This run uses the IHP SG13G2 PDK with a modified .lib file. The gates' delay, capacitance and power values were changed, so the results differ from those of the original IHP SG13G2. The other PDK files (.lef, .gds, wire RC) are unchanged.

--- src/rtl/pwm_dec_pkg.sv ---
// Shared constants for the PWM drive-pair decoder: FSM encoding, default
// counter width and direction codes.
package pwm_dec_pkg;

  localparam int unsigned CNT_W_DEF = 16;

  localparam logic [1:0] ST_IDLE    = 2'd0;
  localparam logic [1:0] ST_HIGH    = 2'd1;
  localparam logic [1:0] ST_LOW     = 2'd2;
  localparam logic [1:0] ST_STOPPED = 2'd3;

  localparam logic DIR_A = 1'b0;
  localparam logic DIR_B = 1'b1;

endpackage

--- src/rtl/sync_edge_det.sv ---
// Multi-stage synchronizer for one asynchronous line, with a one-cycle
// delayed copy and single-cycle rise/fall strobes.
module sync_edge_det
  import pwm_dec_pkg::*;
#(
  parameter int unsigned SYNC_STAGES = 2
) (
  input  logic clk,
  input  logic rst_n,
  input  logic din,
  output logic sync,
  output logic sync_d,
  output logic rise,
  output logic fall
);

  logic [SYNC_STAGES-1:0] sr;

  always_ff @(posedge clk or negedge rst_n) begin
    if (!rst_n) begin
      sr     <= '0;
      sync_d <= 1'b0;
    end else begin
      sr     <= {sr[SYNC_STAGES-2:0], din};
      sync_d <= sr[SYNC_STAGES-1];
    end
  end

  assign sync = sr[SYNC_STAGES-1];
  assign rise = sync & ~sync_d;
  assign fall = ~sync & sync_d;

endmodule

--- src/rtl/pwm_decoder.sv ---
// Recovers direction, period and high time from a two-wire motor drive
// pair, and flags stopped/stuck drives and both-lines-high faults.
module pwm_decoder
  import pwm_dec_pkg::*;
#(
  parameter int unsigned CNT_W       = CNT_W_DEF,
  parameter int unsigned SYNC_STAGES = 2
) (
  input  logic             sys_clk,
  input  logic             sys_rst_n,
  input  logic             pwm_a,
  input  logic             pwm_b,
  output logic             meas_valid,
  output logic [CNT_W-1:0] period,
  output logic [CNT_W-1:0] high_time,
  output logic             direction,
  output logic             moto_stop,
  output logic             stuck_high,
  output logic             fault,
  output logic             led
);

  localparam logic [CNT_W-1:0] MAX = '1;

  logic a_s, a_d, a_rise, a_fall;
  logic b_s, b_d, b_rise, b_fall;
  logic rise, fall, cnt_max;
  logic [1:0] state;
  logic [CNT_W-1:0] cnt, hi_lat;
  logic dir_lat, bad, skip;

  sync_edge_det #(.SYNC_STAGES(SYNC_STAGES)) u_sync_a (
    .clk(sys_clk), .rst_n(sys_rst_n), .din(pwm_a),
    .sync(a_s), .sync_d(a_d), .rise(a_rise), .fall(a_fall)
  );

  sync_edge_det #(.SYNC_STAGES(SYNC_STAGES)) u_sync_b (
    .clk(sys_clk), .rst_n(sys_rst_n), .din(pwm_b),
    .sync(b_s), .sync_d(b_d), .rise(b_rise), .fall(b_fall)
  );

  // Edges of (a_s | b_s) built from per-line edges gated by the other line.
  assign rise    = (a_rise & ~b_d) | (b_rise & ~a_d);
  assign fall    = (a_fall & ~b_s) | (b_fall & ~a_s);
  assign led     = a_s | b_s;
  assign fault   = a_s & b_s;
  assign cnt_max = (cnt == MAX);

  always_ff @(posedge sys_clk or negedge sys_rst_n) begin
    if (!sys_rst_n) begin
      cnt     <= '0;
      hi_lat  <= '0;
      dir_lat <= DIR_A;
      bad     <= 1'b0;
    end else begin
      if (rise)
        cnt <= CNT_W'(1);
      else if (!cnt_max)
        cnt <= cnt + 1'b1;
      if (fall)
        hi_lat <= cnt;
      if (rise && !fault)
        dir_lat <= b_s ? DIR_B : DIR_A;
      if (fault)
        bad <= 1'b1;
      else if (state == ST_LOW && rise)
        bad <= 1'b0;
    end
  end

  always_ff @(posedge sys_clk or negedge sys_rst_n) begin
    if (!sys_rst_n) begin
      state      <= ST_IDLE;
      meas_valid <= 1'b0;
      period     <= '0;
      high_time  <= '0;
      direction  <= DIR_A;
      moto_stop  <= 1'b0;
      stuck_high <= 1'b0;
      skip       <= 1'b0;
    end else begin
      meas_valid <= 1'b0;
      if (rise)
        skip <= 1'b0;
      case (state)
        ST_IDLE: begin
          if (rise)
            state <= ST_HIGH;
        end
        ST_HIGH: begin
          if (fall) begin
            state <= ST_LOW;
          end else if (cnt_max) begin
            state      <= ST_STOPPED;
            moto_stop  <= 1'b1;
            stuck_high <= 1'b1;
          end
        end
        ST_LOW: begin
          if (rise) begin
            state <= ST_HIGH;
            if (!bad && !skip) begin
              period     <= cnt;
              high_time  <= hi_lat;
              direction  <= dir_lat;
              meas_valid <= 1'b1;
            end
          end else if (cnt_max) begin
            state      <= ST_STOPPED;
            moto_stop  <= 1'b1;
            stuck_high <= 1'b0;
          end
        end
        ST_STOPPED: begin
          if (rise) begin
            state      <= ST_HIGH;
            moto_stop  <= 1'b0;
            stuck_high <= 1'b0;
          end else if (fall) begin
            // Release from stuck-high: the next rise closes a period that
            // started before the stall, so it must not be reported.
            state      <= ST_LOW;
            moto_stop  <= 1'b0;
            stuck_high <= 1'b0;
            skip       <= 1'b1;
          end
        end
        default: state <= ST_IDLE;
      endcase
    end
  end

endmodule

--- config.mk ---
export PLATFORM = ihp-sg13g2
export DESIGN_NAME = pwm_decoder
export DESIGN_NICKNAME = d
export VERILOG_FILES = /design/src/rtl/pwm_dec_pkg.sv /design/src/rtl/sync_edge_det.sv /design/src/rtl/pwm_decoder.sv
export SDC_FILE = /design/constraint.sdc
export NUM_CORES = 1
export LEC_CHECK = 0
export BUFFER_PORTS_ARGS = -buffer_cell sg13g2_buf_2
export CORE_ASPECT_RATIO = 0.8
export CORE_UTILIZATION = 40
export DETAILED_ROUTE_END_ITERATION = 6
export LIB_FILES = /design/modified/sg13g2_stdcell_typ_1p20V_25C.lib
export PLACE_DENSITY = 0.6
export SLEW_MARGIN = 20
export SYNTH_ARGS = -nofsm -noshare
export SYNTH_HDL_FRONTEND = slang
export SYNTH_SLANG_ARGS = --single-unit
--- constraint.sdc ---
create_clock -name sys_clk -period 2.9 [get_ports sys_clk]
set_clock_uncertainty 0.2 [all_clocks]
set_input_delay 0.58 -clock sys_clk [delete_from_list [all_inputs] [get_ports sys_clk]]
set_output_delay 0.58 -clock sys_clk [all_outputs]
set_load 0.005 [all_outputs]
--- ihp-sg13g2_excerpts/config.mk ---
# Some lines of ihp-sg13g2/config.mk
# The design's config.mk overrides what is set with ?=.
export DONT_USE_CELLS += \
sg13g2_lgcp_1 \
sg13g2_sighold \
sg13g2_slgcp_1 \
sg13g2_dfrbp_2
export IO_PLACER_V ?= Metal2
export IO_PLACER_H ?= Metal3
export MIN_ROUTING_LAYER    ?= Metal2
export MAX_ROUTING_LAYER    ?= Metal5
--- ihp-sg13g2_excerpts/tech.lef ---
# Some lines of ihp-sg13g2/lef/sg13g2_tech.lef
LAYER Metal1
  TYPE ROUTING ;
  DIRECTION HORIZONTAL ;
  PITCH 0.42 ;
  WIDTH 0.16 ;
END Metal1
LAYER Metal2
  TYPE ROUTING ;
  DIRECTION VERTICAL ;
  PITCH 0.48 ;
  WIDTH 0.20 ;
END Metal2
LAYER Metal3
  TYPE ROUTING ;
  DIRECTION HORIZONTAL ;
  PITCH 0.42 ;
  WIDTH 0.20 ;
END Metal3
LAYER Metal4
  TYPE ROUTING ;
  DIRECTION VERTICAL ;
  PITCH 0.48 ;
  WIDTH 0.20 ;
END Metal4
LAYER Metal5
  TYPE ROUTING ;
  DIRECTION HORIZONTAL ;
  PITCH 0.42 ;
  WIDTH 0.20 ;
END Metal5
# Some lines of ihp-sg13g2/lef/sg13g2_stdcell.lef
SITE CoreSite
  CLASS CORE ;
  SIZE 0.48 BY 3.78 ;
END CoreSite
--- ihp-sg13g2_excerpts/setRC.tcl ---
# Some lines of ihp-sg13g2/setRC.tcl
# kohm/um and pF/um, for estimates until the routed wires are extracted.
set_layer_rc -layer Metal2 -resistance 2.53519E-03 -capacitance 1.69121E-04
set_layer_rc -layer Metal3 -resistance 1.54329E-03 -capacitance 1.82832E-04
set_layer_rc -layer Metal4 -resistance 6.31424E-04 -capacitance 1.66454E-04
set_layer_rc -layer Metal5 -resistance 6.84051E-04 -capacitance 8.57431E-05
set_wire_rc -signal -resistance 2.07259E-03 -capacitance 1.73072E-04
set_wire_rc -clock -resistance 2.48603E-03 -capacitance 1.44812E-04
--- ihp-sg13g2_excerpts/modified/cells.lib ---
/* modified .lib (not the original values) */
/* An excerpt, not the whole library; the values are the modified ones that the flow read. It holds,
   for a selection of cell families, the type with the most total area after synthesis (run 1). It
   also covers part of the worst setup path after layout (run 1). Some of that path's arcs have
   their delay table, with only the index points near the path's slews and loads. Of an arc's
   conditions, only those that set its delay on the path are kept. The other tables are samples, cut
   to their first index points. Everything else is left out. */
/* /design/modified/sg13g2_stdcell_typ_1p20V_25C.lib (modified) */
library (sg13g2_stdcell_typ_1p20V_25C) {
  delay_model : table_lookup;
  capacitive_load_unit (1,pf);
  leakage_power_unit : "1pW";
  time_unit : "1ns";
  voltage_unit : "1V";
  input_threshold_pct_fall : 50;
  input_threshold_pct_rise : 50;
  nom_voltage : 1.2;
  output_threshold_pct_fall : 50;
  output_threshold_pct_rise : 50;
  slew_lower_threshold_pct_fall : 20;
  slew_lower_threshold_pct_rise : 20;
  slew_upper_threshold_pct_fall : 80;
  slew_upper_threshold_pct_rise : 80;
  power_lut_template (POWER_7x7ds1) {
    variable_1 : input_transition_time;
    variable_2 : total_output_net_capacitance;
  }
  lu_table_template (TIMING_DELAY_7x7ds1) {
    variable_1 : input_net_transition;
    variable_2 : total_output_net_capacitance;
  }
  power_lut_template (passive_POWER_7x1ds1) {
    variable_1 : input_transition_time;
  }
  cell (sg13g2_a21oi_1) {
    area : 9.072;
    cell_leakage_power : 100.74;
    pin (Y) {
      direction : "output";
      function : "!((A1*A2)+B1)";
    }
    pin (A1) {
      direction : "input";
      capacitance : 0.00434004;
      rise_capacitance : 0.00429972;
      fall_capacitance : 0.00438036;
    }
    pin (A2) {
      direction : "input";
      capacitance : 0.00439127;
      rise_capacitance : 0.00445798;
      fall_capacitance : 0.00432455;
    }
    pin (B1) {
      direction : "input";
      capacitance : 0.00414474;
      rise_capacitance : 0.00424627;
      fall_capacitance : 0.00404322;
    }
  }
  cell (sg13g2_a221oi_1) {
    area : 14.5152;
    pin (Y) {
      direction : "output";
      function : "!((A1*A2)+(B1*B2)+C1)";
      timing () {
        related_pin : "C1";
        timing_sense : negative_unate;
        timing_type : combinational;
        when : "(A1 * !A2 * !B1 * !B2)";
        cell_fall (TIMING_DELAY_7x7ds1) {
          index_1 ("0.0966, 0.174");
          index_2 ("0.001, 0.0234, 0.039");
          values ( \
            "0.0587782, 0.144125, 0.18795", \
            "0.0747052, 0.185181, 0.236483" \
          );
        }
      }
    }
    pin (A1) {
      direction : "input";
      capacitance : 0.00427183;
      rise_capacitance : 0.0042354;
      fall_capacitance : 0.00430826;
    }
    pin (A2) {
      direction : "input";
      capacitance : 0.00432356;
      rise_capacitance : 0.00439309;
      fall_capacitance : 0.00425403;
    }
    pin (B1) {
      direction : "input";
      capacitance : 0.00421132;
      rise_capacitance : 0.00419934;
      fall_capacitance : 0.0042233;
    }
    pin (B2) {
      direction : "input";
      capacitance : 0.00434965;
      rise_capacitance : 0.00444276;
      fall_capacitance : 0.00425655;
    }
    pin (C1) {
      direction : "input";
      capacitance : 0.0041125;
      rise_capacitance : 0.00422405;
      fall_capacitance : 0.00400094;
    }
  }
  cell (sg13g2_and2_1) {
    area : 9.072;
    cell_leakage_power : 129.353;
    pin (X) {
      direction : "output";
      function : "(A*B)";
      timing () {
        related_pin : "A";
        timing_sense : positive_unate;
        timing_type : combinational;
        cell_rise (TIMING_DELAY_7x7ds1) {
          index_1 ("0.0186, 0.0966, 0.174");
          index_2 ("0.001, 0.0234, 0.039");
          values ( \
            "0.0676235, 0.137784, 0.182361", \
            "0.100457, 0.17161, 0.216109", \
            "0.122003, 0.193999, 0.238729" \
          );
        }
      }
    }
    pin (A) {
      direction : "input";
      capacitance : 0.00386469;
      rise_capacitance : 0.00386744;
      fall_capacitance : 0.00386192;
    }
    pin (B) {
      direction : "input";
      capacitance : 0.0038549;
      rise_capacitance : 0.00393604;
      fall_capacitance : 0.00377376;
    }
  }
  cell (sg13g2_buf_1) {
    area : 7.2576;
    cell_leakage_power : 118.039;
    pin (X) {
      direction : "output";
      function : "A";
      timing () {
        related_pin : "A";
        timing_sense : positive_unate;
        timing_type : combinational;
        cell_rise (TIMING_DELAY_7x7ds1) {
          index_1 ("0.0966, 0.174, 0.3294");
          index_2 ("0.0234, 0.039, 0.0648");
          values ( \
            "0.237273, 0.306671, 0.420857", \
            "0.271539, 0.340805, 0.455184", \
            "0.322299, 0.391436, 0.505297" \
          );
        }
      }
    }
    pin (A) {
      direction : "input";
      capacitance : 0.00294241;
      rise_capacitance : 0.00298055;
      fall_capacitance : 0.00290427;
    }
  }
  cell (sg13g2_dfrbpq_1) {
    area : 48.9888;
    cell_leakage_power : 464.57;
    pin (Q) {
      direction : "output";
      function : "IQ";
      timing () {
        related_pin : "CLK";
        timing_sense : non_unate;
        timing_type : rising_edge;
        cell_rise (TIMING_DELAY_7x7ds1) {
          index_1 ("0.0186, 0.0966");
          index_2 ("0.0234, 0.039");
          values ( \
            "0.398801, 0.47677", \
            "0.467464, 0.545641" \
          );
        }
      }
    }
    pin (CLK) {
      direction : "input";
      capacitance : 0.0034344;
      rise_capacitance : 0.00368199;
      fall_capacitance : 0.00314555;
      internal_power () {
        rise_power (passive_POWER_7x1ds1) {
          index_1 ("0.0186, 0.0966");
          values ( \
            "0.00839557, 0.00810198" \
          );
        }
      }
    }
    pin (D) {
      direction : "input";
      capacitance : 0.00176033;
      rise_capacitance : 0.00174782;
      fall_capacitance : 0.00177285;
    }
    pin (RESET_B) {
      direction : "input";
      capacitance : 0.00630746;
      rise_capacitance : 0.00631977;
      fall_capacitance : 0.00629719;
    }
    ff (IQ,IQN) {
      clear : "RESET_B'";
      clocked_on : "CLK";
      next_state : "D";
    }
  }
  cell (sg13g2_inv_1) {
    area : 5.4432;
    cell_leakage_power : 39.692;
    pin (Y) {
      direction : "output";
      function : "!(A)";
      timing () {
        related_pin : "A";
        timing_sense : negative_unate;
        timing_type : combinational;
        cell_rise (TIMING_DELAY_7x7ds1) {
          index_1 ("0.0186, 0.0966, 0.174");
          index_2 ("0.001, 0.0234");
          values ( \
            "0.0252946, 0.104423", \
            "0.0489951, 0.156676", \
            "0.0608349, 0.198067" \
          );
        }
      }
    }
    pin (A) {
      direction : "input";
      capacitance : 0.00432985;
      rise_capacitance : 0.00440799;
      fall_capacitance : 0.00425172;
    }
  }
  cell (sg13g2_mux2_1) {
    area : 18.144;
    cell_leakage_power : 179.827;
    pin (X) {
      direction : "output";
      function : "(!S*A0)+(S*A1)";
      timing () {
        related_pin : "A0";
        timing_sense : positive_unate;
        timing_type : combinational;
        cell_rise (TIMING_DELAY_7x7ds1) {
          index_1 ("0.0186, 0.0966");
          index_2 ("0.001, 0.0234, 0.039");
          values ( \
            "0.103424, 0.195873, 0.253983", \
            "0.149915, 0.242799, 0.301036" \
          );
        }
      }
      internal_power () {
        related_pin : "S";
        rise_power (POWER_7x7ds1) {
          index_1 ("0.0186, 0.0966");
          index_2 ("0.001, 0.0234");
          values ( \
            "0.0123444, 0.012862", \
            "0.0122202, 0.0127116" \
          );
        }
      }
    }
    pin (A0) {
      direction : "input";
      capacitance : 0.00361472;
      rise_capacitance : 0.00366991;
      fall_capacitance : 0.0035595;
    }
    pin (A1) {
      direction : "input";
      capacitance : 0.00374999;
      rise_capacitance : 0.00380497;
      fall_capacitance : 0.00369502;
    }
    pin (S) {
      direction : "input";
      capacitance : 0.0065654;
      rise_capacitance : 0.00662557;
      fall_capacitance : 0.00650524;
    }
  }
  cell (sg13g2_nand2_1) {
    area : 7.2576;
    cell_leakage_power : 63.3716;
    pin (Y) {
      direction : "output";
      function : "!(A*B)";
    }
    pin (A) {
      direction : "input";
      capacitance : 0.0043289;
      rise_capacitance : 0.00439146;
      fall_capacitance : 0.00426633;
    }
    pin (B) {
      direction : "input";
      capacitance : 0.00446718;
      rise_capacitance : 0.00464405;
      fall_capacitance : 0.0042903;
    }
  }
  cell (sg13g2_nand3_1) {
    area : 9.072;
    pin (Y) {
      direction : "output";
      function : "!(A*B*C)";
      timing () {
        related_pin : "C";
        timing_sense : negative_unate;
        timing_type : combinational;
        cell_fall (TIMING_DELAY_7x7ds1) {
          index_1 ("0.174, 0.3294");
          index_2 ("0.001, 0.0234, 0.039");
          values ( \
            "0.123862, 0.310227, 0.427604", \
            "0.152829, 0.366332, 0.490471" \
          );
        }
      }
    }
    pin (A) {
      direction : "input";
      capacitance : 0.00431965;
      rise_capacitance : 0.00437361;
      fall_capacitance : 0.0042657;
    }
    pin (B) {
      direction : "input";
      capacitance : 0.00451424;
      rise_capacitance : 0.00467236;
      fall_capacitance : 0.0043561;
    }
    pin (C) {
      direction : "input";
      capacitance : 0.00446876;
      rise_capacitance : 0.00465037;
      fall_capacitance : 0.00428714;
    }
  }
  cell (sg13g2_nand4_1) {
    area : 10.8864;
    pin (Y) {
      direction : "output";
      function : "!(A*B*C*D)";
      timing () {
        related_pin : "C";
        timing_sense : negative_unate;
        timing_type : combinational;
        cell_fall (TIMING_DELAY_7x7ds1) {
          index_1 ("0.0966, 0.174, 0.3294");
          index_2 ("0.001, 0.0234, 0.039");
          values ( \
            "0.130002, 0.356006, 0.508432", \
            "0.152226, 0.388331, 0.541617", \
            "0.185054, 0.446389, 0.604569" \
          );
        }
      }
    }
    pin (A) {
      direction : "input";
      capacitance : 0.00430655;
      rise_capacitance : 0.0043537;
      fall_capacitance : 0.00425937;
    }
    pin (B) {
      direction : "input";
      capacitance : 0.00451551;
      rise_capacitance : 0.00466047;
      fall_capacitance : 0.00437054;
    }
    pin (C) {
      direction : "input";
      capacitance : 0.00454361;
      rise_capacitance : 0.00470763;
      fall_capacitance : 0.00437958;
    }
    pin (D) {
      direction : "input";
      capacitance : 0.00449901;
      rise_capacitance : 0.00468191;
      fall_capacitance : 0.00431613;
    }
  }
  cell (sg13g2_nor2_1) {
    area : 7.2576;
    cell_leakage_power : 65.5096;
    pin (Y) {
      direction : "output";
      function : "!(A+B)";
    }
    pin (A) {
      direction : "input";
      capacitance : 0.00410492;
      rise_capacitance : 0.00406644;
      fall_capacitance : 0.00414339;
    }
    pin (B) {
      direction : "input";
      capacitance : 0.00394073;
      rise_capacitance : 0.00404024;
      fall_capacitance : 0.00384121;
    }
  }
  cell (sg13g2_nor3_1) {
    area : 9.072;
    pin (Y) {
      direction : "output";
      function : "!(A+B+C)";
      timing () {
        related_pin : "C";
        timing_sense : negative_unate;
        timing_type : combinational;
        cell_rise (TIMING_DELAY_7x7ds1) {
          index_1 ("0.0966, 0.174, 0.3294, 0.6408");
          index_2 ("0.001, 0.0234");
          values ( \
            "0.0919172, 0.328118", \
            "0.110857, 0.362994", \
            "0.137344, 0.43178", \
            "0.175584, 0.544229" \
          );
        }
      }
    }
    pin (A) {
      direction : "input";
      capacitance : 0.00406482;
      rise_capacitance : 0.00400968;
      fall_capacitance : 0.00411996;
    }
    pin (B) {
      direction : "input";
      capacitance : 0.00408005;
      rise_capacitance : 0.00406708;
      fall_capacitance : 0.00409304;
    }
    pin (C) {
      direction : "input";
      capacitance : 0.00391333;
      rise_capacitance : 0.00401784;
      fall_capacitance : 0.00380881;
    }
  }
  cell (sg13g2_nor4_1) {
    area : 10.8864;
    pin (Y) {
      direction : "output";
      function : "!(A+B+C+D)";
      timing () {
        related_pin : "A";
        timing_sense : negative_unate;
        timing_type : combinational;
        cell_rise (TIMING_DELAY_7x7ds1) {
          index_1 ("0.174, 0.3294");
          index_2 ("0.001, 0.0234, 0.039");
          values ( \
            "0.181714, 0.492179, 0.704005", \
            "0.208173, 0.531482, 0.743982" \
          );
        }
      }
    }
    pin (A) {
      direction : "input";
      capacitance : 0.00403211;
      rise_capacitance : 0.00398574;
      fall_capacitance : 0.00407847;
    }
    pin (B) {
      direction : "input";
      capacitance : 0.00405405;
      rise_capacitance : 0.00404172;
      fall_capacitance : 0.00406636;
    }
    pin (C) {
      direction : "input";
      capacitance : 0.00401265;
      rise_capacitance : 0.00403133;
      fall_capacitance : 0.00399395;
    }
    pin (D) {
      direction : "input";
      capacitance : 0.003824;
      rise_capacitance : 0.00394802;
      fall_capacitance : 0.00369999;
    }
  }
  cell (sg13g2_o21ai_1) {
    area : 9.072;
    cell_leakage_power : 141.837;
    pin (Y) {
      direction : "output";
      function : "!((A1+A2)*B1)";
      timing () {
        related_pin : "A1";
        timing_sense : negative_unate;
        timing_type : combinational;
        cell_rise (TIMING_DELAY_7x7ds1) {
          index_1 ("0.0186, 0.0966, 0.174");
          index_2 ("0.001, 0.0234");
          values ( \
            "0.0828835, 0.277297", \
            "0.118232, 0.31748", \
            "0.141216, 0.351869" \
          );
        }
      }
      internal_power () {
        related_pin : "B1";
        rise_power (POWER_7x7ds1) {
          index_1 ("0.0186, 0.0966");
          index_2 ("0.001, 0.0234, 0.039");
          values ( \
            "0.00148448, 0.00193465, 0.00192797", \
            "0.00135005, 0.00172776, 0.00176192" \
          );
        }
      }
    }
    pin (A1) {
      direction : "input";
      capacitance : 0.00364127;
      rise_capacitance : 0.00374131;
      fall_capacitance : 0.00354123;
    }
    pin (A2) {
      direction : "input";
      capacitance : 0.00360785;
      rise_capacitance : 0.00380974;
      fall_capacitance : 0.00340595;
    }
    pin (B1) {
      direction : "input";
      capacitance : 0.0034664;
      rise_capacitance : 0.00356359;
      fall_capacitance : 0.00336921;
    }
  }
  cell (sg13g2_or2_1) {
    area : 9.072;
    cell_leakage_power : 85.0223;
    pin (X) {
      direction : "output";
      function : "(A+B)";
      timing () {
        related_pin : "A";
        timing_sense : positive_unate;
        timing_type : combinational;
        cell_rise (TIMING_DELAY_7x7ds1) {
          index_1 ("0.0186, 0.0966");
          index_2 ("0.001, 0.0234, 0.039");
          values ( \
            "0.055803, 0.121118, 0.164116", \
            "0.0925951, 0.158428, 0.201479" \
          );
        }
      }
    }
    pin (A) {
      direction : "input";
      capacitance : 0.00353031;
      rise_capacitance : 0.0035168;
      fall_capacitance : 0.00354381;
    }
    pin (B) {
      direction : "input";
      capacitance : 0.00328488;
      rise_capacitance : 0.00335901;
      fall_capacitance : 0.00321074;
    }
  }
  cell (sg13g2_xnor2_1) {
    area : 14.5152;
    cell_leakage_power : 194.767;
    pin (Y) {
      direction : "output";
      function : "!(A^B)";
      timing () {
        related_pin : "A";
        timing_sense : non_unate;
        timing_type : combinational;
        cell_rise (TIMING_DELAY_7x7ds1) {
          index_1 ("0.0186, 0.0966, 0.174");
          index_2 ("0.001, 0.0234");
          values ( \
            "0.0772425, 0.264709", \
            "0.116352, 0.310388", \
            "0.140647, 0.349841" \
          );
        }
      }
    }
    pin (A) {
      direction : "input";
      capacitance : 0.0062964;
      rise_capacitance : 0.00633358;
      fall_capacitance : 0.00625923;
    }
    pin (B) {
      direction : "input";
      capacitance : 0.00569891;
      rise_capacitance : 0.00572276;
      fall_capacitance : 0.00567505;
    }
  }
}
The following results are with the modified .lib, not the original.
---- Use of the excerpt's cells after synthesis (run 1) ----
cells by type
  cell              number  total area (µm²)
  dfrbpq_1          79      3870.1
  mux2_1            40      725.8
  o21ai_1           17      154.2
  nand2_1           20      145.2
  nor2_1            15      108.9
  a21oi_1           11      99.8
  xnor2_1           6       87.1
  nand3_1           9       81.6
  nor3_1            8       72.6
  inv_1             9       49.0
  and2_1            5       45.4
  a221oi_1          3       43.5
  buf_1             5       36.3
  nand4_1           3       32.7
  or2_1             2       18.1
  nor4_1            1       10.9
  other types (11)  19      221.2
  all cells         252     5802.3

---- Worst setup path after layout (run 1), arc by arc ----
Extracted parasitics: loads include the wires, and delays are computed at the effective capacitance, not at the whole load.
start of the path
  path type ............................... reg-to-reg
  clock arrival at the launching flip-flop .. 0.6341 ns
arcs
  cell      pins      edge in and out  wire delay to the input (ns)  input slew (ns)  fanout  load (pF)  cell delay (ns)
  dfrbpq_1  CLK to Q  rise to rise     0.0000                        0.0656           7       0.0375     0.5105
  nand4_1   C to Y    rise to fall     0.0006                        0.2828           3       0.0165     0.3505
  nor4_1    A to Y    fall to rise     0.0002                        0.2895           2       0.0075     0.2936
  buf_1     A to X    rise to rise     0.0001                        0.2357           8       0.0472     0.3966
  nand3_1   C to Y    rise to fall     0.0008                        0.3136           3       0.0146     0.2782
  nor3_1    C to Y    fall to rise     0.0002                        0.2191           1       0.0064     0.1817
  a221oi_1  C1 to Y   rise to fall     0.0001                        0.1622           1       0.0033     0.0834
end of the path
  arrival ................................. 2.7304 ns
  required time ........................... 3.1003 ns
  slack ................................... 0.3699 ns

The following results are with the modified .lib, not the original.
==> metrics.md, run 1 <==
| Metric | Value |
|---|---|
| Clock latency on the worst-skew pair | 0.64 ns |
| Die Ht | 143 um |
| Hold Path End | u_sync_b.sr[1] |
| Slew Viols, Final | 0 |
| Reg-to-reg slack, setup | 0.37 ns |
| Commonest non-fill, non-tap cell in the layout | dfrbpq_1 |
| Congestion Overflow GR | 0 |
| Max incr delay on CP | 0.51 ns |
| Nets | 337 |
| Worst vdd ir | 2.20 mV |
| Multi-input gate area | 1770 sq um |
| Worst setup path startpoint | cnt[1] |
| Hold-fix buffers at CTS | 2 |
| Max Freq | 395 MHz |
| Slew HR | 82.4% |
| Fillers | 793 |
| Sequential area share after synthesis | 66.7% |
| Initial DRT Pass Iterations | 4 |
| Synth Net Count | 256 |
| Clk buf depth | 2 |
| Buffers on Ports | 41 |
| TritonCTS clock tree | done |
| DRC viols | 0 |
| Number of global-route vias before repair | 2287 |
| Initial Util | 40.9% |
| Die X | 170 um |
| Antenna viol nets, final | 0 |
| Flip-flop and latch area | 3870 sq um |
| Pwr/cell area | 319 nW/um^2 |
| Routability cong. | 0.473 |
| PnR worst setup slack | 0.370 ns |
| Int Pwr | 0.00170 W |
| Final Hold Viols | 0 |
| Detailed placement HPWL | 6.68 mm |
| Clock power frac | 34.6% |
| Num CTS Buffers | 17 |
| Max-fanout violation count | 1 |
| Worst Path Max Fanout | 8 |
| Mapped Avg Cell Area | 23.0 sq um |
| Global-route wire length before repair | 14.6 mm |
| Core ar. | 14200 sq um |
| Setup Crit Path Kind | reg -> reg |
| # IOs | 42 |
| TNS Setup | 0 ns |
| Post-synth top area share | 66.7% |
| Synth area leader | dfrbpq_1 |
| Syn-to-layout area delta | 16.2% |
| Synthesis Warnings | 1 |
| Sw Share | 20.9% |
| Worst EP required | 3.10 ns |
| Initial antenna violation count | 0 |
| Setup bufs post-CTS | 0 |
| Crit path buffers/inverters | 1 |
| Failing checks | max-fanout violations |
| HP Class | reg -> reg |
| Worst-Margin Slew | 0.442 ns |
| Cts repair resizes | 0 |
| Clk Tree Root Cell | buf_4 |
| # setup viols final | 0 |
| Share of cells above drive strength 1 | 21.4% |
| Critical path endpoint category | flip-flop |
| Mapped Area | 5800 sq um |
| Crit path cell chain | nand4_1 -> nor4_1 -> buf_1 -> nand3_1 -> nor3_1 -> a221oi_1 |
| Cell leakage power | 350 nW |
| Total die area | 24200 sq um |
| RR Endpoint | cnt[14] |
| Setup Slack @ Placement | 0.426 ns |
| Cells on Worst Hold Path | 0 |
| Initial DRC Count | 66 |
| Diodes inserted | 0 |
| Critical path's top delay family | simple AND/OR/NAND/NOR gates |
| Outcome | finished, violations left |
| Yosys cell types | 27 |
| Largest net degree at the start of global routing | 17 |
| Hold Crit Start | u_sync_b.sr[0] |
| Worst EP arrival | 2.73 ns |
| Worst path slowest cell | dfrbpq_1 |
| Vias/cell | 6.10 |
| Htree depth | 4 |
| Most frequent cells in the layout | dfrbpq_1, buf_2, mux2_1 |
| Clock sink count | 79 |
| Clk pin slew, worst setup/hold paths | 0.07 ns |
| Vias | 2026 |
| Sequential power share | 58.7% |
| GRT Total Usage | 5.48% |
| WL/cell | 27.0 um |
| Largest cells by area after synthesis | dfrbpq_1, mux2_1, o21ai_1, nand2_1, nor2_1 |
| Logic gate share of total power | 6.7% |
| Post-Syn Instances | 252 |
| Origin of the critical flop-to-flop path | cnt[1] |
| DR WL Metal4 | 43 um |
| Wl on Metal2 | 4.45 mm |
| Final Routed Wirelength | 8.98 mm |
| Period utilization | 87.2% |
| Maxcap violations | 0 |
| R2r worst-path depth | 6 |
| RSZ-0062 raised after global routing | false |
| Tap cells | 0 |
| Crit start category | flip-flop |
| Switching power | 0.000449 W |
| Detail Route Metal3 WL | 4.49 mm |
| Crit path time final | 2.53 ns |
| Synthesis-stage register bit count | 79 |
| Num rows | 28 |
==> how the worst max path moves through the flow <==
| stage | to | cells past startpoint | slack, ns |
|---|---|---|---|
| final | cnt[14] | 6 | 0.37 |
| after global routing | cnt[14] | 6 | 0.1 |
| after CTS | cnt[15] | 6 | 0.38 |
| after detailed placement | cnt[14] | 6 | 0.43 |
| after global placement | cnt[14] | 6 | 0.53 |
| after floorplan | moto_stop | 6 | 0.75 |
==> metal layers <==
| layer | track usage, % | up-vias | part of all wire (%) |
|---|---|---|---|
| Metal1 | - | 1099 | - |
| Metal2 | 12.3 | 918 | 50 |
| Metal3 | 9.83 | 9 | 50 |
| Metal4 | 0 | 0 | 0.48 |
| Metal5 | 0 | - | 0 |
==> cells in the mapped netlist, drive strengths merged <==
library cell	count
mux2	40
nand3b	1
inv	10
a21o	1
nand3	9
nand4	3
o21ai	17
nor2	16
nand2b	2
nor2b	1
or2	2
dfrbpq	79
a221oi	3
buf	11
nor3	8
a22oi	3
and4	3
nor4	1
xnor2	6
nand2	20
a21oi	11
and2	5
==> kinds of logic after synthesis <==
family / synth area share, %
compound gates: 5.91
xor+xnor: 1.50
flops: 66.7
mux: 12.5
simple gates: 10.5
buf+inv: 2.88
==> worst register-to-register path, delay by kind of cell (launching register included) <==
kind,cells,stage delay [ns]
buffers and inverters,1,0.40
AND/OR/NAND/NOR,4,1.10
flip-flops,1,0.51
AO/OA/AOI/OAI,1,0.08
==> state kept, by name (all words and copies together), names as in the netlist, 2 cells and up <==
register	flops
u_sync_b.sr	2
hi_lat	16
cnt	16
state	2
u_sync_a.sr	2
period	16
high_time	16
==> power groups by stage <==
stage                     sequential, W  clock [W]  combinational (W)
final                           0.00126   0.000744           0.000145
after global routing            0.00127   0.000810           0.000161
after CTS                       0.00126   0.000758           0.000147
after detailed placement        0.00129          0           0.000145
after global placement          0.00128          0           0.000145
after floorplan                 0.00127          0          0.0000921
==> area by class of cell <==
| cell class | count | share of cell area, % |
|---|---|---|
| inverter | 10 | 0.834 |
| timing repair buffer | 73 | 9.66 |
| multi-input combinational | 152 | 26.2 |
| clock buffer | 18 | 5.95 |
| sequential | 79 | 57.4 |
==> metrics by stage <==
step	total power [W]	util (%)	cells	hold slack, ns	area, sq um
finish	0.00215	47.6	332	0.175	6740
global route	0.00224	47.6	332	0.184	6740
floorplan	0.00136	-	252	0.140	5800
detailed placement	0.00143	44.5	312	0.144	6310
CTS	0.00217	47.6	332	0.178	6740
global placement	0.00143	44.5	312	0.142	6310
Power figures use the tool's default switching activity.
==> run 2, diff against run 1 <==
--- a/config.mk
+++ b/config.mk
@@ -5,12 +5,12 @@
 export SDC_FILE = /design/constraint.sdc
 export NUM_CORES = 1
 export LEC_CHECK = 0
-export BUFFER_PORTS_ARGS = -buffer_cell sg13g2_buf_2
 export CORE_ASPECT_RATIO = 0.8
 export CORE_UTILIZATION = 40
 export DETAILED_ROUTE_END_ITERATION = 6
+export DONT_BUFFER_PORTS = 1
 export LIB_FILES = /design/modified/sg13g2_stdcell_typ_1p20V_25C.lib
-export PLACE_DENSITY = 0.6
+export PLACE_DENSITY = 0.57
 export SLEW_MARGIN = 20
 export SYNTH_ARGS = -nofsm -noshare
 export SYNTH_HDL_FRONTEND = slang
The following results are with the modified .lib, not the original.
==> metrics.md, run 2 (synthesis results as in run 1) <==
| Metric | Value |
|---|---|
| Tap cells | 0 (unchanged) |
| Htree depth | 4 (unchanged) |
| # setup viols final | 0 (unchanged) |
| # IOs | 42 (unchanged) |
| Setup Crit Path Kind | reg -> reg |
| Worst Path Max Fanout | 8 (unchanged) |
| Global-route wire length before repair | 13.6 mm (-7.1%) |
| RSZ-0062 raised after global routing | false |
| Critical path endpoint category | flip-flop |
| Worst path slowest cell | dfrbpq_1 |
| Crit start category | flip-flop |
| Max Freq | 403 MHz (+1.9%) |
| Total die area | 24200 sq um (unchanged) |
| Total power | 0.00214 W (-0.47%) |
| Crit path buffers/inverters | 1 (unchanged) |
| DR WL Metal4 | 53 um (+23%) |
| Nets | 285 (-15%) |
| Diodes inserted | 0 (unchanged) |
| Worst setup path startpoint | cnt[2] |
| Clk Tree Root Cell | buf_4 |
| Die Ht | 143 um (unchanged) |
| Vias | 1869 (-7.7%) |
| Clk buf depth | 2 (unchanged) |
| Max incr delay on CP | 0.48 ns (-0.03 ns) |
| Buffers on Ports | 0 (-100%) |
| Die X | 170 um (unchanged) |
| Num CTS Buffers | 17 (unchanged) |
| Worst path depth | 6 (unchanged) |
| Worst vdd ir | 2.83 mV (+29%) |
| Cell leakage power | 359 nW (+2.6%) |
| Top Layer Used | Metal4 |
| Critical path's top delay family | simple AND/OR/NAND/NOR gates |
| Core ar. | 14200 sq um (unchanged) |
| Syn-to-layout area delta | 8.85% |
| Routability cong. | 0.471 (-0.32%) |
| Clock latency on the worst-skew pair | 0.64 ns (about the same) |
| Worst-Margin Slew | 1.10 ns (+0.657 ns) |
| Final Hold Viols | 0 (unchanged) |
| Initial antenna violation count | 0 (unchanged) |
| WL/cell | 31.4 um (+16%) |
| Largest net degree at the start of global routing | 80 (+63) |
| RR Endpoint | moto_stop |
| Detail Route Metal3 WL | 4.48 mm (-0.18%) |
| Outcome | finished, violations left |
| Slew HR | 56.2% (-26 points) |
| Period utilization | 85.6% (-1.6 points) |
| TNS Setup | 0 ns (unchanged) |
| GRT Total Usage | 5.22% (-0.26 points) |
| Congestion Overflow GR | 0 (unchanged) |
| Slew Viols, Final | 0 (unchanged) |
| TritonCTS clock tree | done |
| Number of global-route vias before repair | 1980 (-13%) |
| Detailed placement HPWL | 5.96 mm (-11%) |
| Crit path cell chain | nand4_1 -> nor4_1 -> buf_1 -> nand2_1 -> a21o_1 -> a22oi_1 |
| Vias/cell | 6.68 (+9.4%) |
| Hold Crit Start | u_sync_b.sr[0] |
| Pwr/cell area | 339 nW/um^2 (+6.3%) |
| Num rows | 28 (unchanged) |
| Antenna viol nets, final | 0 (unchanged) |
| Wl on Metal2 | 4.27 mm (-4.0%) |
| Clk pin slew, worst setup/hold paths | 0.07 ns (about the same) |
| Initial Util | 40.9% (unchanged) |
| Worst Setup EP | moto_stop |
| Reg-to-reg slack, setup | 0.42 ns (+0.05 ns) |
| Crit path time final | 2.48 ns (-0.0468 ns) |
| Most frequent cells in the layout | dfrbpq_1, mux2_1, nand2_1 |
| HP Class | reg -> reg |
| Origin of the critical flop-to-flop path | cnt[2] |
| Initial DRC Count | 87 (+32%) |
| Failing checks | max-fanout violations |
| R2r worst-path depth | 6 (unchanged) |
| Final Routed Wirelength | 8.80 mm (-1.9%) |
| Worst EP required | 3.11 ns (about the same) |
| Share of cells above drive strength 1 | 8.57% (-13 points) |
| DRC viols | 0 (unchanged) |
| Clock sink count | 79 (unchanged) |
| Max-fanout violation count | 3 (+2) |
| Commonest non-fill, non-tap cell in the layout | dfrbpq_1 |
| Maxcap violations | 0 (unchanged) |
| Initial DRT Pass Iterations | 4 (unchanged) |
| Cts repair resizes | 0 (unchanged) |
| Worst EP arrival | 2.69 ns (-0.04 ns) |
[run 2: cell types whose count changed in the layout (fill, tap and decap cells not counted), sizes merged]
| cell | previous run | this run |
|---|---|---|
| buf | 89 | 36 |
| dlygate4sd3 | 2 | 3 |
[run 2: repair_timing]
item                                    4_1_cts  5_1_grt
hold endpoints to repair                     40       22
hold buffers                                  2        2
endpoints found under the setup margin        0        0
setup buffers                                 0        0
[run 2: report_power, final]
| group | total, W | internal [W] | switching, W |
|---|---|---|---|
| Clock | 0.000749 | 0.000428 | 0.000321 |
| Combinational | 0.000136 | 0.0000659 | 0.0000700 |
| Sequential | 0.00126 | 0.00120 | 0.0000565 |
| Total | 0.00214 | 0.00169 | 0.000447 |
[run 2: how the worst min path moves through the flow]
stage,to,slack (ns),depth (start not counted)
after global routing,hi_lat[7],0.18,1
after global placement,u_sync_a.sr[1],0.14,0
after CTS,period[6],-0.05,0
after floorplan,u_sync_a.sr[1],0.14,0
after detailed placement,u_sync_b.sr[1],0.14,0
final,u_sync_b.sr[1],0.17,0
[run 2: final cells by class]
cell class	instances	area, sq um
Inverter	10	56.2
Fill cell	808	7860
Timing Repair Buffer	21	223
Clock buffer	18	401
Sequential cell	79	3870
Multi-Input combinational cell	152	1770
[run 2: worst register-to-register path, delay by kind of cell (launching register included)]
kind                   cells  stage delay, ns
AOI/OAI and AO/OA          2            0.30
buffers and inverters      1            0.40
DFF                        1            0.48
and+or+nand+nor            3            0.88
[run 2: per-layer routing]
metal	global-route usage, %	vias to the layer above
Metal1	-	998
Metal4	0	0
Metal5	0	-
Metal2	11.9	856
Metal3	9.21	15
[run 2: metrics by stage]
stage	worst slack (ns)	hold slack (ns)	instances	instance area (sq um)	utilization, %
after floorplan	0.745	0.140	252	5800	-
after global placement	0.502	0.145	258	5820	41.1
after detailed placement	0.456	0.143	258	5820	41.1
after CTS	0.393	-0.0451	278	6250	44.1
after global routing	0.185	0.179	280	6320	44.6
final	0.417	0.174	280	6320	44.6
==> run 3, diff against run 2 <==
--- a/config.mk
+++ b/config.mk
@@ -9,6 +9,7 @@
 export CORE_UTILIZATION = 40
 export DETAILED_ROUTE_END_ITERATION = 6
 export DONT_BUFFER_PORTS = 1
+export GPL_ROUTABILITY_DRIVEN = 0
 export LIB_FILES = /design/modified/sg13g2_stdcell_typ_1p20V_25C.lib
 export PLACE_DENSITY = 0.57
 export SLEW_MARGIN = 20
==> constraint.sdc (replaced) <==
create_clock -name sys_clk -period 2.9 [get_ports sys_clk]
set_clock_uncertainty 0.2 [all_clocks]
set_input_delay 0.145 -clock sys_clk [delete_from_list [all_inputs] [get_ports sys_clk]]
set_output_delay 0.145 -clock sys_clk [all_outputs]
set_load 0.005 [all_outputs]
The following results are with the modified .lib, not the original.
==> metrics.md, run 3 (synthesis results as in run 1) <==
| Metric | Value |
|---|---|
| Outcome | finished, violations left |
| Failing checks | max-fanout violations |
| # IOs | 42 (unchanged) |
| Switching power | 0.000451 W (+0.78%) |
| R2r worst-path depth | 6 (unchanged) |
| Share of cells above drive strength 1 | 8.51% (-0.061 points) |
| # setup viols final | 0 (unchanged) |
| Setup Crit Path Kind | reg -> reg |
| RSZ-0062 raised after global routing | false |
| Detailed placement HPWL | 5.96 mm (unchanged) |
| Crit start category | flip-flop |
| Initial antenna violation count | 0 (unchanged) |
| Sw Share | 21.0% (+0.12 points) |
| Placed cells | 258 (unchanged) |
| Pwr/cell area | 338 nW/um^2 (-0.32%) |
| Slew HR | 81.4% (+25 points) |
| Period utilization | 85.8% (+0.13 points) |
| Congestion Overflow GR | 0 (unchanged) |
| Sequential power share | 58.5% (-0.2 points) |
| Clock sink count | 79 (unchanged) |
| Core Util, Final | 44.8% (+0.23 points) |
| Worst vdd ir | 2.83 mV (about the same) |
| Setup bufs post-CTS | 0 (unchanged) |
| Origin of the critical flop-to-flop path | cnt[2] |
| TritonCTS clock tree | done |
| Hold WS | 0.174 ns (+0.0000740 ns) |
| Num CTS Buffers | 17 (unchanged) |
| RR Endpoint | state[0] |
| Initial Util | 40.9% (unchanged) |
| GRT Total Usage | 5.26% (+0.037 points) |
| Num rows | 28 (unchanged) |
| Logic gate share of total power | 6.5% (+0.2 points) |
| Worst EP arrival | 2.70 ns (about the same) |
| Worst Path Max Fanout | 8 (unchanged) |
| Max Freq | 402 MHz (-0.15%) |
| Worst-Margin Slew | 0.467 ns (-0.631 ns) |
| Clock latency on the worst-skew pair | 0.64 ns (about the same) |
| Commonest non-fill, non-tap cell in the layout | dfrbpq_1 |
| Tap cells | 0 (unchanged) |
| Total die area | 24200 sq um (unchanged) |
| Cell leakage power | 359 nW (-0.18%) |
| Crit path time final | 2.49 ns (+0.00372 ns) |
| Fillers | 807 (-0.12%) |
| TNS Setup | 0 ns (unchanged) |
| Number of global-route vias before repair | 2002 (+1.1%) |
| Die X | 170 um (unchanged) |
| Buffers on Ports | 0 (unchanged) |
| Largest net degree at the start of global routing | 80 (unchanged) |
| Diodes inserted | 0 (unchanged) |
| Clk pin slew, worst setup/hold paths | 0.07 ns (about the same) |
| DRC viols | 0 (unchanged) |
| Vias/cell | 6.60 (-1.1%) |
| Cells on Worst Hold Path | 0 (unchanged) |
| Slew Viols, Final | 0 (unchanged) |
| Antenna viol nets, final | 0 (unchanged) |
| Critical path endpoint category | flip-flop |
| Non-Filler Instances | 282 (+0.71%) |
| Flip-flop and latch area | 3870 sq um (unchanged) |
| Max-fanout violation count | 2 (-1) |
| Syn-to-layout area delta | 9.41% |
| Global-route wire length before repair | 13.7 mm (+1.0%) |
| Core ar. | 14200 sq um (unchanged) |
| Int Pwr | 0.00169 W (about the same) |
| Final Hold Viols | 0 (unchanged) |
| Cts repair resizes | 0 (unchanged) |
| Final Routed Wirelength | 8.82 mm (+0.17%) |
| Clk buf depth | 2 (unchanged) |
| HP Class | reg -> reg |
| Die Ht | 143 um (unchanged) |
| Most frequent cells in the layout | dfrbpq_1, mux2_1, nand2_1 |
| Worst EP required | 3.11 ns (about the same) |
| Maxcap violations | 0 (unchanged) |
| Hold Crit Start | u_sync_a.sr[0] |
| Reg-to-reg slack, setup | 0.41 ns (about the same) |
| Clock power frac | 35.0% (about the same) |
| Hold Path End | u_sync_a.sr[1] |
| Initial DRC Count | 90 (+3.4%) |
| Multi-input gate area | 1770 sq um (unchanged) |
| Initial DRT Pass Iterations | 4 (unchanged) |
| Hold-fix buffers at CTS | 4 (+2) |
| WL/cell | 31.3 um (-0.54%) |
| Clk Tree Root Cell | buf_4 |
| Vias | 1861 (-0.43%) |
| Nets | 287 (+0.70%) |
| Htree depth | 4 (unchanged) |
## run 3: cell count changes in the layout (fill, tap and decap cells not counted), sizes merged
cell / before / now
dlygate4sd3: 3 / 5
## run 3: layout make-up
cell class              instances  area share, %
multi-input cells             152           27.8
repair buffers                 23           4.03
clock buffers                  18           6.32
flip-flops and latches         79           61.0
inverters                      10          0.886
## run 3: power groups by stage
stage | clock [W] | sequential (W) | combinational [W]
5_1_grt | 0.000809 | 0.00127 | 0.000153
6_report | 0.000751 | 0.00126 | 0.000139
3_5_place_dp | 0 | 0.00128 | 0.000116
2_1_floorplan | 0 | 0.00127 | 0.0000921
3_3_place_gp | 0 | 0.00128 | 0.000115
4_1_cts | 0.000767 | 0.00126 | 0.000120
## run 3: worst max-delay path by stage
stage,start,end,slack (ns),depth (start not counted)
2_1_floorplan,cnt[1],moto_stop,0.75,6
3_3_place_gp,cnt[2],cnt[13],0.50,6
3_5_place_dp,cnt[2],cnt[13],0.46,6
4_1_cts,cnt[2],moto_stop,0.39,6
5_1_grt,cnt[2],moto_stop,0.18,6
6_report,cnt[2],state[0],0.41,6
## run 3: metrics by stage
stage	area, sq um	setup WS (ns)	power (W)
4_1_cts	6290	0.393	0.00215
5_1_grt	6350	0.185	0.00223
2_1_floorplan	5800	0.745	0.00136
6_report	6350	0.413	0.00215
3_5_place_dp	5820	0.456	0.00140
3_3_place_gp	5820	0.502	0.00140
## run 3: routing by layer
metal	vias up	share of wire (%)	wire [um]	global-route usage [%]
Metal5	-	0	0	0
Metal4	0	0.44	39	0
Metal3	11	50	4450	9.33
Metal2	847	49	4330	12.0
Metal1	1003	-	-	-
## run 3: critical path, stage by stage (launching register included)
cell	delay [ns]
dfrbpq_1	0.49
nand4_1	0.35
nor4_1	0.25
buf_1	0.40
buf_1	0.31
nand3_1	0.15
a22oi_1	0.11
